This design was run with modified .lib files in place of the original ASAP7 PDK's. Gate delays, capacitances and power were changed (see the excerpt below), so these are not the results of the original ASAP7. The PDK's .lef, .gds and wire RC files are unchanged.

### src/rtl/deserializador.sv
// Serial-to-parallel front end for the byte queue.
// Assembles MSB-first bytes and pushes them with a one-cycle enqueue pulse.
module deserializador #(
  parameter int QUEUE_DEPTH = 8
) (
  input  logic       clock,
  input  logic       reset,
  input  logic       data_in,
  input  logic       write_in,
  input  logic [7:0] len_in,
  output logic [7:0] data_out,
  output logic       enqueue_out,
  output logic       status_out
);

  localparam logic [1:0] S_RECEIVE = 2'd0;
  localparam logic [1:0] S_WAIT    = 2'd1;
  localparam logic [1:0] S_PUSH    = 2'd2;

  localparam logic [8:0] LP_DEPTH = 9'(QUEUE_DEPTH);

  logic [1:0] r_state;
  logic [7:0] r_sh;
  logic [2:0] r_cnt;
  logic [7:0] r_data;

  logic w_room;
  logic w_take;

  // Occupancy above the depth also reads as full.
  assign w_room = ({1'b0, len_in} < LP_DEPTH);
  assign w_take = (r_state == S_RECEIVE) && write_in;

  always_ff @(posedge clock) begin
    if (reset) begin
      r_state <= S_RECEIVE;
      r_sh    <= 8'h00;
      r_cnt   <= 3'd0;
      r_data  <= 8'h00;
    end else begin
      unique case (r_state)
        S_RECEIVE: begin
          if (w_take) begin
            r_sh  <= {r_sh[6:0], data_in};
            r_cnt <= r_cnt + 3'd1;
            if (r_cnt == 3'd7)
              r_state <= S_WAIT;
          end
        end
        S_WAIT: begin
          if (w_room) begin
            r_data  <= r_sh;
            r_state <= S_PUSH;
          end
        end
        S_PUSH: begin
          r_state <= S_RECEIVE;
        end
        default: begin
          r_state <= S_RECEIVE;
        end
      endcase
    end
  end

  assign data_out    = r_data;
  assign enqueue_out = (r_state == S_PUSH);
  assign status_out  = (r_state == S_RECEIVE);

endmodule

### config.mk
export PLATFORM = asap7
export DESIGN_NAME = deserializador
export DESIGN_NICKNAME = d
export VERILOG_FILES = /design/src/rtl/deserializador.sv
export SDC_FILE = /design/constraint.sdc
export NUM_CORES = 1
export LEC_CHECK = 0
export BUFFER_PORTS_ARGS = -buffer_cell BUFx4_ASAP7_75t_R
export CAP_MARGIN = 10
export CORE_MARGIN = 1
export CORE_UTILIZATION = 48
export CORNER = TC
export CTS_CLUSTER_SIZE = 28
export DETAILED_ROUTE_END_ITERATION = 8
export PLACE_DENSITY = 0.72
export SLEW_MARGIN = 10
export SYNTH_ARGS = -nofsm -noshare
export SYNTH_HDL_FRONTEND = slang
export SYNTH_SLANG_ARGS = --single-unit
export TC_NLDM_LIB_FILES = /design/modified/asap7sc7p5t_AO_RVT_TT_nldm_211120.lib /design/modified/asap7sc7p5t_INVBUF_RVT_TT_nldm_220122.lib /design/modified/asap7sc7p5t_OA_RVT_TT_nldm_211120.lib /design/modified/asap7sc7p5t_SIMPLE_RVT_TT_nldm_211120.lib /design/modified/asap7sc7p5t_SEQ_RVT_TT_nldm_220123.lib
### constraint.sdc
# times in ps, capacitances in fF
create_clock -name clock -period 255 [get_ports clock]
set_input_delay 51 -clock clock [delete_from_list [all_inputs] [get_ports clock]]
set_output_delay 51 -clock clock [all_outputs]
set_load 10 [all_outputs]
### asap7_excerpts/config.mk
# From asap7/config.mk (excerpt)
# A value set with ?= is a default, which the design's own settings replace.
export DONT_USE_CELLS          = *x1p*_ASAP7* *xp*_ASAP7*
export DONT_USE_CELLS          += SDF* ICG*
export IO_PLACER_H             ?= M4
export IO_PLACER_V             ?= M5
export PLACE_DENSITY ?= 0.60
export MIN_ROUTING_LAYER       ?= M2
export MIN_CLK_ROUTING_LAYER   ?= M4
export MAX_ROUTING_LAYER       ?= M7
### asap7_excerpts/tech.lef
# From asap7/lef/asap7_tech_1x_201209.lef (excerpt)
LAYER M1
  TYPE ROUTING ;
  DIRECTION VERTICAL ;
  PITCH 0.036 ;
  WIDTH 0.018 ;
END M1
LAYER M2
  TYPE ROUTING ;
  DIRECTION HORIZONTAL ;
  WIDTH 0.018 ;
  PITCH 0.045 0.036 ;
END M2
LAYER M3
  TYPE ROUTING ;
  DIRECTION VERTICAL ;
  PITCH 0.036 ;
  WIDTH 0.018 ;
END M3
LAYER M4
  TYPE ROUTING ;
  DIRECTION HORIZONTAL ;
  PITCH 0.048 ;
  WIDTH 0.024 ;
END M4
LAYER M5
  TYPE ROUTING ;
  DIRECTION VERTICAL ;
  PITCH 0.048 ;
  WIDTH 0.024 ;
END M5
LAYER M6
  TYPE ROUTING ;
  DIRECTION HORIZONTAL ;
  PITCH 0.064 ;
  WIDTH 0.032 ;
END M6
LAYER M7
  TYPE ROUTING ;
  DIRECTION VERTICAL ;
  PITCH 0.064 ;
  WIDTH 0.032 ;
  TYPE ROUTING ;
  DIRECTION VERTICAL ;
END M7
# From asap7/lef/asap7sc7p5t_28_R_1x_220121a.lef (excerpt)
SITE asap7sc7p5t
  CLASS CORE ;
  SIZE 0.054 BY 0.270 ;
END asap7sc7p5t
### asap7_excerpts/setRC.tcl
# From asap7/setRC.tcl (excerpt)
# kohm/um and fF/um, for estimates until the routed wires are extracted.
set_layer_rc -layer M2 -resistance 4.62311E-02 -capacitance 1.84542E-01
set_layer_rc -layer M3 -resistance 3.63251E-02 -capacitance 1.53955E-01
set_layer_rc -layer M4 -resistance 2.03083E-02 -capacitance 1.89434E-01
set_layer_rc -layer M5 -resistance 1.93005E-02 -capacitance 1.71593E-01
set_layer_rc -layer M6 -resistance 1.18619E-02 -capacitance 1.76146E-01
set_layer_rc -layer M7 -resistance 1.25311E-02 -capacitance 1.47030E-01
set_wire_rc -signal -resistance 3.23151E-02 -capacitance 1.73323E-01
set_wire_rc -clock -resistance 5.13971E-02 -capacitance 1.44549E-01
### asap7_excerpts/modified/cells.lib
/* Modified .lib (not the original ASAP7 values) */
/* An excerpt, not the whole library; the values are the modified ones that the flow read. Cells:
   for some kinds of gate, the type with the most total area after synthesis of run 1. Some cells of
   the worst setup path after synthesis of run 1 are included. Delay tables are given for some arcs
   of that path, cut to the rows and columns near its slews and loads. Where several tables fit an
   arc's edges, the slowest sets its delay; tables that set no delay on this path are left out.
   Further tables are examples, with their first few index points only. Units and nominal
   conditions, the same in each file, are given once. Everything else is left out. */
/* /design/modified/asap7sc7p5t_AO_RVT_TT_nldm_211120.lib (modified) */
library (asap7sc7p5t_AO_RVT_TT_nldm_211120) {
  delay_model : table_lookup;
  capacitive_load_unit (1,ff);
  leakage_power_unit : "1pW";
  time_unit : "1ps";
  voltage_unit : "1V";
  input_threshold_pct_fall : 50;
  input_threshold_pct_rise : 50;
  nom_voltage : 0.7;
  output_threshold_pct_fall : 50;
  output_threshold_pct_rise : 50;
  slew_lower_threshold_pct_fall : 10;
  slew_lower_threshold_pct_rise : 10;
  slew_upper_threshold_pct_fall : 90;
  slew_upper_threshold_pct_rise : 90;
  lu_table_template (delay_template_7x7_x1) {
    variable_1 : input_net_transition;
    variable_2 : total_output_net_capacitance;
  }
  cell (AOI21x1_ASAP7_75t_R) {
    area : 0.11664;
    leakage_power () {
      value : 206.943;
    }
    pin (Y) {
      direction : output;
      function : "(!A1 * !B) + (!A2 * !B)";
      max_capacitance : 23.04;
      timing () {
        related_pin : "A1";
        timing_sense : negative_unate;
        timing_type : combinational;
        cell_rise (delay_template_7x7_x1) {
          index_1 ("5, 10");
          index_2 ("0.36, 0.72, 1.44");
          values ( \
            "7.15487, 8.49292, 11.064", \
            "8.24699, 9.57235, 12.1588" \
          );
        }
      }
    }
    pin (A1) {
      direction : input;
      capacitance : 1.05689;
    }
    pin (A2) {
      direction : input;
      capacitance : 0.915125;
    }
    pin (B) {
      direction : input;
      capacitance : 1.07765;
    }
  }
}
/* /design/modified/asap7sc7p5t_INVBUF_RVT_TT_nldm_220122.lib (modified) */
library (asap7sc7p5t_INVBUF_RVT_TT_nldm_211120) {
  lu_table_template (delay_template_7x7_x1) {
    variable_1 : input_net_transition;
    variable_2 : total_output_net_capacitance;
  }
  power_lut_template (power_template_7x7_x1) {
    variable_1 : input_transition_time;
    variable_2 : total_output_net_capacitance;
  }
  cell (BUFx3_ASAP7_75t_R) {
    area : 0.08748;
    pin (Y) {
      direction : output;
      function : "A";
      max_capacitance : 92.16;
      timing () {
        related_pin : "A";
        timing_sense : positive_unate;
        timing_type : combinational;
        cell_fall (delay_template_7x7_x1) {
          index_1 ("10, 20");
          index_2 ("5.76, 11.52");
          values ( \
            "18.9724, 24.177", \
            "21.8188, 26.8914" \
          );
        }
      }
    }
    pin (A) {
      direction : input;
      capacitance : 0.724028;
    }
  }
  cell (BUFx6f_ASAP7_75t_R) {
    area : 0.1458;
    leakage_power () {
      value : 753.06;
    }
    pin (Y) {
      direction : output;
      function : "A";
      max_capacitance : 184.32;
      timing () {
        related_pin : "A";
        timing_sense : positive_unate;
        timing_type : combinational;
        cell_fall (delay_template_7x7_x1) {
          index_1 ("5, 10, 20");
          index_2 ("2.88, 5.76");
          values ( \
            "12.3675, 14.1214", \
            "13.7949, 15.5502", \
            "16.5831, 18.3135" \
          );
        }
      }
      internal_power () {
        related_pin : "A";
        rise_power (power_template_7x7_x1) {
          index_1 ("5, 10");
          index_2 ("2.88, 5.76");
          values ( \
            "0.260374, 0.272169", \
            "0.255014, 0.265961" \
          );
        }
      }
    }
    pin (A) {
      direction : input;
      capacitance : 1.3833;
    }
  }
  cell (INVx1_ASAP7_75t_R) {
    area : 0.04374;
    leakage_power () {
      value : 80.3193;
    }
    pin (Y) {
      direction : output;
      function : "!A";
      max_capacitance : 46.08;
      timing () {
        related_pin : "A";
        timing_sense : negative_unate;
        timing_type : combinational;
        cell_rise (delay_template_7x7_x1) {
          index_1 ("5, 10");
          index_2 ("0.72, 1.44, 2.88");
          values ( \
            "5.31851, 7.57776, 11.9931", \
            "6.69851, 8.94424, 13.3309" \
          );
        }
      }
    }
    pin (A) {
      direction : input;
      capacitance : 0.632327;
    }
  }
}
/* /design/modified/asap7sc7p5t_OA_RVT_TT_nldm_211120.lib (modified) */
library (asap7sc7p5t_OA_RVT_TT_nldm_211120) {
  lu_table_template (delay_template_7x7_x1) {
    variable_1 : input_net_transition;
    variable_2 : total_output_net_capacitance;
  }
  power_lut_template (power_template_7x7_x1) {
    variable_1 : input_transition_time;
    variable_2 : total_output_net_capacitance;
  }
  cell (OA211x2_ASAP7_75t_R) {
    area : 0.11664;
    leakage_power () {
      value : 247.176;
    }
    pin (Y) {
      direction : output;
      function : "(A1 * B * C) + (A2 * B * C)";
      max_capacitance : 92.16;
      timing () {
        related_pin : "B";
        timing_sense : positive_unate;
        timing_type : combinational;
        when : "(A1 * A2 * C)";
        cell_fall (delay_template_7x7_x1) {
          index_1 ("10, 20, 40");
          index_2 ("1.44, 2.88");
          values ( \
            "34.6253, 38.4254", \
            "37.7277, 41.5095", \
            "44.8641, 48.5959" \
          );
        }
      }
      internal_power () {
        related_pin : "C";
        when : "(!A1 * A2 * B)";
        rise_power (power_template_7x7_x1) {
          index_1 ("5, 10");
          index_2 ("1.44, 2.88, 5.76");
          values ( \
            "0.147785, 0.15264, 0.158842", \
            "0.146237, 0.151201, 0.157829" \
          );
        }
      }
    }
    pin (A1) {
      direction : input;
      capacitance : 0.375831;
    }
    pin (A2) {
      direction : input;
      capacitance : 0.398019;
    }
    pin (B) {
      direction : input;
      capacitance : 0.303235;
    }
    pin (C) {
      direction : input;
      capacitance : 0.31143;
    }
  }
}
/* /design/modified/asap7sc7p5t_SIMPLE_RVT_TT_nldm_211120.lib (modified) */
library (asap7sc7p5t_SIMPLE_RVT_TT_nldm_211120) {
  lu_table_template (delay_template_7x7_x1) {
    variable_1 : input_net_transition;
    variable_2 : total_output_net_capacitance;
  }
  cell (AND2x2_ASAP7_75t_R) {
    area : 0.08748;
    leakage_power () {
      value : 137.803;
    }
    pin (Y) {
      direction : output;
      function : "(A * B)";
      max_capacitance : 92.16;
      timing () {
        related_pin : "A";
        timing_sense : positive_unate;
        timing_type : combinational;
        cell_rise (delay_template_7x7_x1) {
          index_1 ("5, 10");
          index_2 ("1.44, 2.88");
          values ( \
            "19.033, 22.5426", \
            "20.2194, 23.7184" \
          );
        }
      }
    }
    pin (A) {
      direction : input;
      capacitance : 0.405994;
    }
    pin (B) {
      direction : input;
      capacitance : 0.44211;
    }
  }
  cell (NAND2x1_ASAP7_75t_R) {
    area : 0.08748;
    leakage_power () {
      value : 93.0602;
    }
    pin (Y) {
      direction : output;
      function : "(!A) + (!B)";
      max_capacitance : 46.08;
      timing () {
        related_pin : "A";
        timing_sense : negative_unate;
        timing_type : combinational;
        cell_rise (delay_template_7x7_x1) {
          index_1 ("5, 10");
          index_2 ("0.72, 1.44, 2.88");
          values ( \
            "6.95266, 8.93867, 12.8123", \
            "8.10197, 10.1532, 14.0139" \
          );
        }
      }
    }
    pin (A) {
      direction : input;
      capacitance : 1.109;
    }
    pin (B) {
      direction : input;
      capacitance : 1.10917;
    }
  }
  cell (NOR3x1_ASAP7_75t_R) {
    area : 0.16038;
    leakage_power () {
      value : 103.055;
    }
    pin (Y) {
      direction : output;
      function : "(!A * !B * !C)";
      max_capacitance : 46.08;
      timing () {
        related_pin : "A";
        timing_sense : negative_unate;
        timing_type : combinational;
        cell_rise (delay_template_7x7_x1) {
          index_1 ("5, 10");
          index_2 ("0.72, 1.44");
          values ( \
            "6.50598, 8.62728", \
            "7.46217, 9.6423" \
          );
        }
      }
    }
    pin (A) {
      direction : input;
      capacitance : 1.31584;
    }
    pin (B) {
      direction : input;
      capacitance : 1.27821;
    }
    pin (C) {
      direction : input;
      capacitance : 1.2352;
    }
  }
  cell (OR4x1_ASAP7_75t_R) {
    area : 0.10206;
    leakage_power () {
      value : 166.995;
    }
    pin (Y) {
      direction : output;
      function : "(A) + (B) + (C) + (D)";
      max_capacitance : 46.08;
      timing () {
        related_pin : "D";
        timing_sense : positive_unate;
        timing_type : combinational;
        cell_fall (delay_template_7x7_x1) {
          index_1 ("10, 20, 40");
          index_2 ("0.72, 1.44");
          values ( \
            "40.6994, 45.0822", \
            "42.7129, 47.1183", \
            "46.3981, 50.7907" \
          );
        }
      }
    }
    pin (A) {
      direction : input;
      capacitance : 0.637907;
    }
    pin (B) {
      direction : input;
      capacitance : 0.590485;
    }
    pin (C) {
      direction : input;
      capacitance : 0.586121;
    }
    pin (D) {
      direction : input;
      capacitance : 0.606938;
    }
  }
  cell (OR5x1_ASAP7_75t_R) {
    area : 0.11664;
    pin (Y) {
      direction : output;
      function : "(A) + (B) + (C) + (D) + (E)";
      max_capacitance : 46.08;
      timing () {
        related_pin : "E";
        timing_sense : positive_unate;
        timing_type : combinational;
        cell_fall (delay_template_7x7_x1) {
          index_1 ("5, 10");
          index_2 ("0.72, 1.44");
          values ( \
            "49.0625, 53.9847", \
            "50.2525, 55.1351" \
          );
        }
      }
    }
    pin (A) {
      direction : input;
      capacitance : 0.552827;
    }
    pin (B) {
      direction : input;
      capacitance : 0.502544;
    }
    pin (C) {
      direction : input;
      capacitance : 0.500766;
    }
    pin (D) {
      direction : input;
      capacitance : 0.501441;
    }
    pin (E) {
      direction : input;
      capacitance : 0.54136;
    }
  }
  cell (XNOR2x2_ASAP7_75t_R) {
    area : 0.16038;
    leakage_power () {
      value : 451.786;
    }
    pin (Y) {
      direction : output;
      function : "(A * B) + (!A * !B)";
      max_capacitance : 92.16;
      timing () {
        related_pin : "A";
        timing_sense : positive_unate;
        timing_type : combinational;
        when : "B";
        cell_rise (delay_template_7x7_x1) {
          index_1 ("5, 10, 20");
          index_2 ("1.44, 2.88");
          values ( \
            "25.0254, 29.2488", \
            "26.3449, 30.5677", \
            "28.914, 33.1229" \
          );
        }
      }
    }
    pin (A) {
      direction : input;
      capacitance : 1.14773;
    }
    pin (B) {
      direction : input;
      capacitance : 1.10961;
    }
  }
}
/* /design/modified/asap7sc7p5t_SEQ_RVT_TT_nldm_220123.lib (modified) */
library (asap7sc7p5t_SEQ_RVT_TT_nldm_220123) {
  lu_table_template (delay_template_7x7) {
    variable_1 : input_net_transition;
    variable_2 : total_output_net_capacitance;
  }
  power_lut_template (passive_power_template_7x1) {
    variable_1 : input_transition_time;
  }
  cell (DFFHQNx1_ASAP7_75t_R) {
    area : 0.2916;
    leakage_power () {
      value : 257.305;
    }
    pin (QN) {
      direction : output;
      function : "IQN";
      max_capacitance : 46.08;
      timing () {
        related_pin : "CLK";
        timing_sense : non_unate;
        timing_type : rising_edge;
        cell_rise (delay_template_7x7) {
          index_1 ("5, 10, 20");
          index_2 ("0.72, 1.44, 2.88");
          values ( \
            "32.3511, 35.7134, 41.1895", \
            "33.5418, 36.9079, 42.3852", \
            "35.79, 39.1571, 44.6338" \
          );
        }
      }
    }
    pin (CLK) {
      direction : input;
      capacitance : 0.441504;
      internal_power () {
        when : "(!D * !QN)";
        fall_power (passive_power_template_7x1) {
          index_1 ("5, 10, 20");
          values ( \
            "0.52793, 0.524773, 0.519346" \
          );
        }
      }
    }
    pin (D) {
      direction : input;
      capacitance : 0.519704;
    }
    ff (IQN,IQNN) {
      clocked_on : "CLK";
      next_state : "!D";
    }
  }
}
Results with the modified .lib:
; The excerpt's cells in the synthesized netlist of run 1
[synth_cells_by_type]
columns = lib_cell, count, total_area_um2
row1 = DFFHQNx1, 21, 6.124
row2 = OA211x2, 17, 1.983
row3 = BUFx6f, 8, 1.166
row4 = OR4x1, 8, 0.816
row5 = INVx1, 18, 0.787
row6 = NAND2x1, 7, 0.612
row7 = AND2x2, 4, 0.350
row8 = NOR3x1, 1, 0.160
row9 = XNOR2x2, 1, 0.160
row10 = AOI21x1, 1, 0.117
row11 = OR5x1, 1, 0.117
row12 = BUFx3, 1, 0.087
row13 = types not in the excerpt (7), 24, 2.070
row14 = all cells, 112, 14.551

; Worst setup path after synthesis of run 1, arc by arc
; Ideal clock, no wire load.
[synth_launch]
path_kind = input-to-reg
input_arrival_ps = 51.0
[synth_arcs]
columns = lib_cell, pins, edges, input_transition_ps, fanout, load_fF, cell_delay_ps
row1 = OR5x1, E->Y, fall->fall, 0.0, 1, 0.72, 47.9
row2 = BUFx3, A->Y, fall->fall, 17.5, 10, 7.38, 22.5
row3 = OR4x1, D->Y, fall->fall, 16.4, 1, 0.30, 39.4
row4 = OA211x2, B->Y, fall->fall, 12.0, 1, 1.38, 35.1
row5 = BUFx6f, A->Y, fall->fall, 14.5, 1, 0.52, 13.6
[synth_path_end]
arrival_time_ps = 209.6
required_time_ps = 251.9
path_slack_ps = 42.3

Results with the modified .lib:
==> results.yml, run 1 <==
status:
  outcome: "completed"
synthesis:
  async_flop_share: 0
  synth_area_leaders: "DFFHQNx1 (42%), OA211x2 (14%), BUFx6f (8.0%)"
  synthTopCellsByCount: "DFFHQNx1 (21), INVx1 (18), OA211x2 (17)"
  synth_comb_area_leader: "buffers and inverters"
  synth_cells: 112
  synth_ff_type: "DFFHQNx1"
  yosysTopAreaCell: "DFFHQNx1"
  synth-compound-area-share: 0.1603
  synth-xor-area-share: 0.01102
  synth-adder-area-share: 0
  ys_warn_count: 1
  synth_top_area_share: 0.4208
  synth-seq-cells: 21
  synth_cell_types: 19
  postSynthNetCount: 124
  syn_area_per_cell_um2: 0.1299
  synth_area_um2: 14.55
  yosys.area_share.simple: 0.1934
  yosysSeqAreaShare: 0.4208
  synth_most_common_cell: "DFFHQNx1"
cts:
  clkSinkCount: 21
  cts_made_buffers: 3
  clockRootBuffer: "BUFx2"
  post_cts_resized: 0
  path_clk_slew_ps: 26
  tritoncts: "done"
  cts_hold_buffers: 0
  clock_latency_ps: 36
  clockBufferDepth: 2
  h-tree-depth: 1
  postCtsSetupBuffers: 0
routing:
  avgRoutedWirePerCell_um: 1.364
  m4_length_um: 11
  wl_um: 210
  drtIter0Drc: 36
  dr.pass1.iters: 2
  viasPerCell: 5.669
  drcViolationCount: 0
  wl_m3_um: 104
  wl_m2_um: 81
  antenna_left: 0
  vias: 873
power:
  p_sw_mw: 0.03793
  power_frac_seq: 0.655
  comb_power_share: 0.090
  p_per_area_nw_per_um2: 9200
  clockPowerShare: 0.255
  internal_power_mw: 0.1077
  peakVddDrop_uv: 4211
  total_power_mw: 0.1457
  p_sw_frac: 0.2604
  p_leak_nw: 21.69
setup_path:
  path_max_fanout: 10
  crit_start: "r_state[1]"
  critPathArrivalTime_ps: 164
  worstPathRequired_ps: 204
  r2r_start: "r_state[1]"
  cp_num_buf_inv: 2
  path_cells: "INVx2, AND2x2, BUFx4"
  r2r_end: "r_sh[6]"
  crit_type: "flop to output port"
  crit_slowest_cell: "DFFHQNx1"
  start_kind: "flop"
  crit_path_end_kind: "output port"
  reg2reg_depth: 4
  slowest_delay_ps: 54
  reg2reg_slack_ps: 95
  cpLargestDelayFamily: "flip-flops"
hold_path:
  worstHoldStart: "reset"
  hold_class: "primary input to flop"
  holdPathStages: 2
  hold_end: "r_state[0]"
grt:
  first_global_vias: 876
  grt_max_degree: 21
  grt_overflow: 0
  grt_pass1_wl_um: 363
  grt_util_all_layers: 0.04945
timing:
  rsz0062_at_grt: "no"
  hold_violations: 0
  period_share: 0.8445
  relSlewSlack: 0.7888
  maxSlewViolCount: 0
  finalCriticalPeriod_ps: 215.3
  clock_skew_ps: 2.343
  finalSetupTns_ps: 0
  setup_viol: 0
  worst_pin_slew_ps: 67.58
  maxClockFrequency_mhz: 4644
placement:
  io_buffers: 18
  place_congestion: 0.4994
  hpwl_um: 154.8
die:
  fp.dieW_um: 7.505
  ios: 22
  die_h_um: 7.505
  core-area_um2: 29.45
  dieArea_um2: 56.33
  initial_core_util: 0.4941
  row_count: 20
cells_and_area:
  drive_above_1_share: 0.4386
  synthToLayoutAreaGrowth_pct: 8.817
  n_antenna_cell: 0
  fin_nets: 127
job:
  drv_cap: 0
[power groups by stage]
stage | Combinational, mW | Sequential, mW | Clock (mW)
floorplan | 0.0121 | 0.0989 | 0
global placement | 0.0129 | 0.0991 | 0
detailed placement | 0.0131 | 0.0993 | 0
CTS | 0.0132 | 0.0955 | 0.0373
global route | 0.0140 | 0.0956 | 0.0404
finish | 0.0131 | 0.0954 | 0.0372
[layer usage]
metal,GRT usage,vias to the layer above,share of wire
M6,0,0,0
M3,0.09516,39,0.50
M5,0.03111,0,0.062
M7,0,-,0
M4,0.01595,16,0.052
M1,-,359,-
M2,0.1010,459,0.39
[how the worst max path moves through the flow]
| stage | endpoint | slack [ps] | cells past startpoint |
|---|---|---|---|
| after global placement | data_out[1] | 33 | 5 |
| after detailed placement | data_out[1] | 32 | 5 |
| after floorplan | data_out[0] | 42 | 5 |
| final | enqueue_out | 40 | 3 |
| after CTS | enqueue_out | 39 | 3 |
| after global routing | enqueue_out | 33 | 3 |
[cell families (layout without fill, tap and decap cells)]
logic type                count (synthesis)  after routing
buffers and inverters                    42             44
and+or+nand+nor                          28             28
DFF                                      21             21
AOI/OAI and AO/OA                        20             20
xor gates and xnor gates                  1              1
[worst register-to-register path, stage delays in order (launching register included)]
cell and delay (ps):
DFFHQNx1 54, AND3x1 36, BUFx3 28, NAND2x1 9, OA211x2 32
[final cells by class]
| cell class | instances | area (um^2) |
|---|---|---|
| fillers | 167 | 13.62 |
| flip-flops and latches | 21 | 6.124 |
| multi-input cells | 49 | 5.307 |
| repair buffers | 21 | 2.100 |
| well taps | 40 | 1.166 |
| inverters | 19 | 0.8456 |
| clock buffers | 4 | 0.2916 |
[state kept, by name, indices dropped and copies added, names as in the netlist]
| register | flops |
|---|---|
| r_cnt | 3 |
| data_out | 8 |
| r_state | 2 |
| r_sh | 8 |
[metrics by stage]
step                      utilization  hold slack, ps  cells  instance area, um^2  setup WS (ps)
after floorplan                     -           46.67    112                14.55          42.29
after global routing           0.5376           22.83    154                15.83          32.66
after global placement         0.5277           47.84    150                15.54          32.57
final                          0.5376           25.47    154                15.83          39.65
after detailed placement       0.5277           50.74    150                15.54          32.30
after CTS                      0.5376           25.00    154                15.83          38.80
[cell usage in the layout (no fill, tap or decap)]
| master | n |
|---|---|
| OR4x1 | 8 |
| INVx2 | 1 |
| XNOR2x2 | 1 |
| NAND2x1 | 7 |
| OA211x2 | 17 |
| BUFx2 | 4 |
| INVx1 | 18 |
| OR5x1 | 1 |
| AOI21x1 | 1 |
| NOR3x1 | 1 |
| BUFx3 | 3 |
| AND3x1 | 2 |
| OR3x1 | 1 |
| AND2x2 | 4 |
| OAI21x1 | 2 |
| BUFx4 | 18 |
| NAND3x1 | 2 |
| OR2x2 | 2 |
| DFFHQNx1 | 21 |
No activity file was read; power rests on OpenSTA's default activity.
==> run 2: changes to the inputs <==
ABC_AREA = 1   (was unset)
PLACE_DENSITY = 0.75   (was 0.72)
clock period = 180 ps   (was 255 ps; I/O delays follow)
Results with the modified .lib:
==> run 2 against run 1 <==
  * Via count up 3.2%
  * Area after synthesis is 1.4% higher
  * Clock power increased by 57%
  * Flip-flop and latch count unchanged
  * Sequential power up 42%
  * Die area grew 1.0%
  * Register-to-register slack worse by 65 ps
  * Synthesized cell count down 0.89%
  * Design area is 14% higher
  * Count of clock-buffer cells in the layout is the same
  * Critical path type unchanged
  * Highest routed layer unchanged
==> results.yml, run 2 <==
synthesis:
  ys_warn_count: 1
  synth_cells: 111
  synth_top_area_share: 0.4150
  synth-seq-cells: 21
  synth_area_leaders: "DFFHQNx1 (42%), AOI21x1 (14%), NOR2x1 (8.9%)"
  synth_cell_types: 18
  synth_most_common_cell: "DFFHQNx1"
  yosysTopAreaCell: "DFFHQNx1"
  synth_area_um2: 14.76
  synthTopCellsByCount: "DFFHQNx1 (21), INVx1 (20), AOI21x1 (18)"
  synth_ff_type: "DFFHQNx1"
  async_flop_share: 0
  yosysSeqAreaShare: 0.4150
  syn_area_per_cell_um2: 0.1329
  postSynthNetCount: 123
routing:
  antenna_left: 0
  avgRoutedWirePerCell_um: 1.150
  vias: 901
  drtIter0Drc: 6
  wl_um: 199
  viasPerCell: 5.208
  dr.pass1.iters: 2
  drcViolationCount: 0
die:
  core-area_um2: 29.74
  ios: 22
  die_h_um: 7.544
  dieArea_um2: 56.91
  fp.dieW_um: 7.544
  row_count: 20
  initial_core_util: 0.4961
cells_and_area:
  drive_above_1_share: 0.2481
  stdcell_area_um2: 17.98
  final_cell_mix: "DFFHQNx1 (21), INVx1 (20), AOI21x1 (18)"
  finish.utilization: 0.6044
  n_antenna_cell: 0
  synthToLayoutAreaGrowth_pct: 21.84
  layout_commonest_cell: "DFFHQNx1"
  fin_nets: 146
power:
  total_power_mw: 0.2181
  p_leak_nw: 22.33
  peakVddDrop_uv: 5398
  p_per_area_nw_per_um2: 12130
timing:
  hold_violations: 0
  setup_viol: 0
  worst_pin_slew_ps: 55.42
  finalCriticalPeriod_ps: 171.5
  rsz0062_at_grt: "no"
  finalSetupTns_ps: 0
  relSlewSlack: 0.8268
  maxSlewViolCount: 0
  maxClockFrequency_mhz: 5832
  period_share: 0.9526
  clock_skew_ps: 2.930
placement:
  place_area_um2: 17.42
  hpwl_um: 164.2
  io_buffers: 18
  place_congestion: 0.4574
cts:
  clkSinkCount: 21
  tritoncts: "done"
  cts_made_buffers: 3
  h-tree-depth: 1
  clockRootBuffer: "BUFx2"
  clockBufferDepth: 2
  clock_latency_ps: 37
  path_clk_slew_ps: 28
hold_path:
  hold_class: "primary input to flop"
grt:
  grt_pass1_wl_um: 358
  grt_util_all_layers: 0.04832
  grt_overflow: 0
  grt_max_degree: 14
  first_global_vias: 881
status:
  outcome: "completed"
setup_path:
  start_kind: "flop"
  worstPathRequired_ps: 144
  path_max_fanout: 3
  crit_type: "flop to output port"
  crit_path_end_kind: "output port"
  critPathArrivalTime_ps: 135
job:
  drv_cap: 0
-- run 2: changes by cell type after synthesis, moves of 3 or more --
cell	previous run	this run
AND2x2	4	1
AOI21x1	1	18
OR4x1	8	0
NOR2x1	0	15
OAI21x1	2	11
BUFx2	14	1
OA211x2	17	0
NAND2x1	7	2
BUFx6f	8	0
AO21x1	0	9
-- run 2: kinds of logic after synthesis --
group           synth area share
buf+inv                  0.09585
flops                     0.4150
compound gates            0.2895
simple gates              0.1996
-- run 2: path summary, 6_finish.rpt --
path,startpoint,endpoint,slack [ps],depth (start not counted)
setup / recovery,r_state[0],status_out,9,3
hold / removal,reset,r_cnt[2],20,2
setup reg to reg,r_state[1],data_out[1],30,6
hold reg to reg,r_sh[7],r_sh[7],36,1
-- run 2: critical path, stage by stage (launching register included) --
cell	delay [ps]
DFFHQNx1	47
NAND2x2	16
INVx1	8
BUFx4	27
-- run 2: per-layer routing --
metal / vias to the layer above / global-route usage / wire length [um]
M1: 394 / - / -
M2: 450 / 0.1024 / 74
M3: 38 / 0.08903 / 98
M4: 19 / 0.01222 / 10
M5: 0 / 0.03524 / 16
M6: 0 / 0 / 0
M7: - / 0 / 0
-- run 2: power by group --
part,internal [mW],total [mW],switching [mW]
Sequential,0.131,0.135,0.00455
Combinational,0.00790,0.0243,0.0163
Clock,0.0166,0.0585,0.0419
Total,0.155,0.218,0.0628
-- run 2: cell type report --
| class | count | area, um^2 |
|---|---|---|
| Clock buffer | 4 | 0.3645 |
| Fill cell | 166 | 11.77 |
| Inverter | 23 | 1.079 |
| Multi-Input combinational cell | 65 | 7.217 |
| Sequential cell | 21 | 6.124 |
| Tap cell | 40 | 1.166 |
| Timing Repair Buffer | 20 | 2.027 |
-- run 2: repair_timing --
| item | in CTS | in global routing |
|---|---|---|
| hold buffers | 0 | 0 |
| resized for setup | 1 | 0 |
| endpoints found under the setup margin | 1 | 2 |
| setup buffers | 0 | 2 |
-- run 2: metrics by stage --
| step | std cells | worst slack [ps] | hold WS, ps |
|---|---|---|---|
| floorplan | 111 | 45.80 | 35.79 |
| global route | 173 | 2.120 | 16.31 |
| CTS | 171 | 2.000 | 17.77 |
| global placement | 167 | 34.55 | 36.70 |
| finish | 173 | 8.532 | 19.85 |
| detailed placement | 167 | 33.84 | 37.19 |
==> run 3: changes to the inputs <==
RECOVER_POWER = 50   (was unset)
Results with the modified .lib:
==> run 3 against run 2 <==
  * Die area unchanged
  * Flip-flop and latch count unchanged
  * Hold slack worse by 0.74 ps
  * Via count down 0.11%
  * Global-route usage unchanged
  * Clock skew about the same
  * Critical endpoint is now data_out[1]
==> results.yml, run 3 (synthesized netlist as in run 2, its figures left out) <==
routing:
  antenna_left: 0
  wl_um: 200
  viasPerCell: 5.202
  vias: 900
  drtIter0Drc: 5
  drcViolationCount: 0
  avgRoutedWirePerCell_um: 1.156
  dr.pass1.iters: 2
cells_and_area:
  n_antenna_cell: 0
  final_cells: 173
  drive_above_1_share: 0.2256
  fin_nets: 146
  final_cell_mix: "INVx1 (21), DFFHQNx1 (21), AOI21x1 (18)"
  finish.utilization: 0.5990
  stdcell_area_um2: 17.82
  synthToLayoutAreaGrowth_pct: 20.75
  fill_cells: 167
setup_path:
  path_cells: "INVx2, BUFx3, NOR2x1, NAND3x2, OAI21x1, NOR2x1"
  path_max_fanout: 10
  worstPathRequired_ps: 208
  cpLargestDelayFamily: "simple AND/OR/NAND/NOR gates"
  crit_slowest_cell: "DFFHQNx1"
  r2r_end: "data_out[1]"
  reg2reg_depth: 6
  critPathArrivalTime_ps: 201
  crit_top_cell: "NOR2x1"
  slowest_delay_ps: 48
  r2r_start: "r_state[1]"
  start_kind: "flop"
  crit_start: "r_state[1]"
  crit_cells: 6
  crit_path_end: "data_out[1]"
  reg2reg_slack_ps: 8
  crit_path_end_kind: "flop"
  cp_num_buf_inv: 2
  crit_type: "flop to flop"
timing:
  hold_violations: 0
  setup_viol: 0
  worst_pin_slew_ps: 88.94
  holdWs_ps: 19.11
  rsz0062_at_grt: "no"
  period_share: 0.9570
  finalSetupTns_ps: 0
  maxSlewViolCount: 0
  layout_setup_ws_ps: 7.736
  clock_skew_ps: 2.900
  finalCriticalPeriod_ps: 172.3
  maxClockFrequency_mhz: 5805
  relSlewSlack: 0.7221
placement:
  place_congestion: 0.4574
  dp_cells: 167
  place_worst_setup_slack_ps: 33.84
  hpwl_um: 164.2
  place_area_um2: 17.42
  io_buffers: 18
die:
  dieArea_um2: 56.91
  core-area_um2: 29.74
  row_count: 20
  fp.dieW_um: 7.544
  initial_core_util: 0.4961
  ios: 22
  die_h_um: 7.544
grt:
  grt_util_all_layers: 0.04832
  grt_pass1_wl_um: 358
  first_global_vias: 881
  grt_overflow: 0
  grt_max_degree: 14
cts:
  cts_made_buffers: 3
  clockBufferDepth: 2
  h-tree-depth: 1
  clock_latency_ps: 37
  cts_hold_buffers: 0
  clockRootBuffer: "BUFx2"
  path_clk_slew_ps: 28
  tritoncts: "done"
  clkSinkCount: 21
power:
  peakVddDrop_uv: 5395
  p_leak_nw: 22.06
  total_power_mw: 0.2175
  p_per_area_nw_per_um2: 12210
hold_path:
  hold_class: "primary input to flop"
status:
  outcome: "completed"
job:
  drv_cap: 0
==> run 3: area by class of cell <==
class,instances,area [um^2],area share
multi-input combinational,65,7.100,0.3985
inverter,23,1.035,0.05810
tap,40,1.166,0.06547
clock buffer,4,0.3645,0.02046
timing repair buffer,20,2.027,0.1137
sequential,21,6.124,0.3437
==> run 3: what timing repair did <==
action                     4_1_cts  5_1_grt
pin swaps                        0        0
gates resized for setup          1        0
setup buffers                    0        2
setup endpoints to repair        1        2
==> run 3: how the worst min path moves through the flow <==
stage	startpoint	endpoint	slack [ps]	cells after the start
floorplan	r_sh[7]	r_sh[7]	36	1
global placement	r_sh[7]	r_sh[7]	37	1
detailed placement	r_sh[7]	r_sh[7]	37	1
CTS	reset	r_cnt[2]	18	2
global route	reset	r_cnt[2]	16	2
finish	reset	r_cnt[2]	19	2
==> run 3: metal layers <==
layer | wire, um | part of all wire | up-vias | track usage
M7 | 0 | 0 | - | 0
M1 | - | - | 394 | -
M5 | 16 | 0.080 | 0 | 0.03524
M2 | 75 | 0.38 | 453 | 0.1024
M6 | 0 | 0 | 0 | 0
M4 | 10 | 0.050 | 19 | 0.01222
M3 | 98 | 0.49 | 34 | 0.08903
==> run 3: power breakdown <==
| group | leakage [nW] | internal, mW | switching, mW |
|---|---|---|---|
| combinational | 16.1 | 0.00773 | 0.0160 |
| sequential | 5.22 | 0.131 | 0.00454 |
| clock | 0.753 | 0.0166 | 0.0419 |
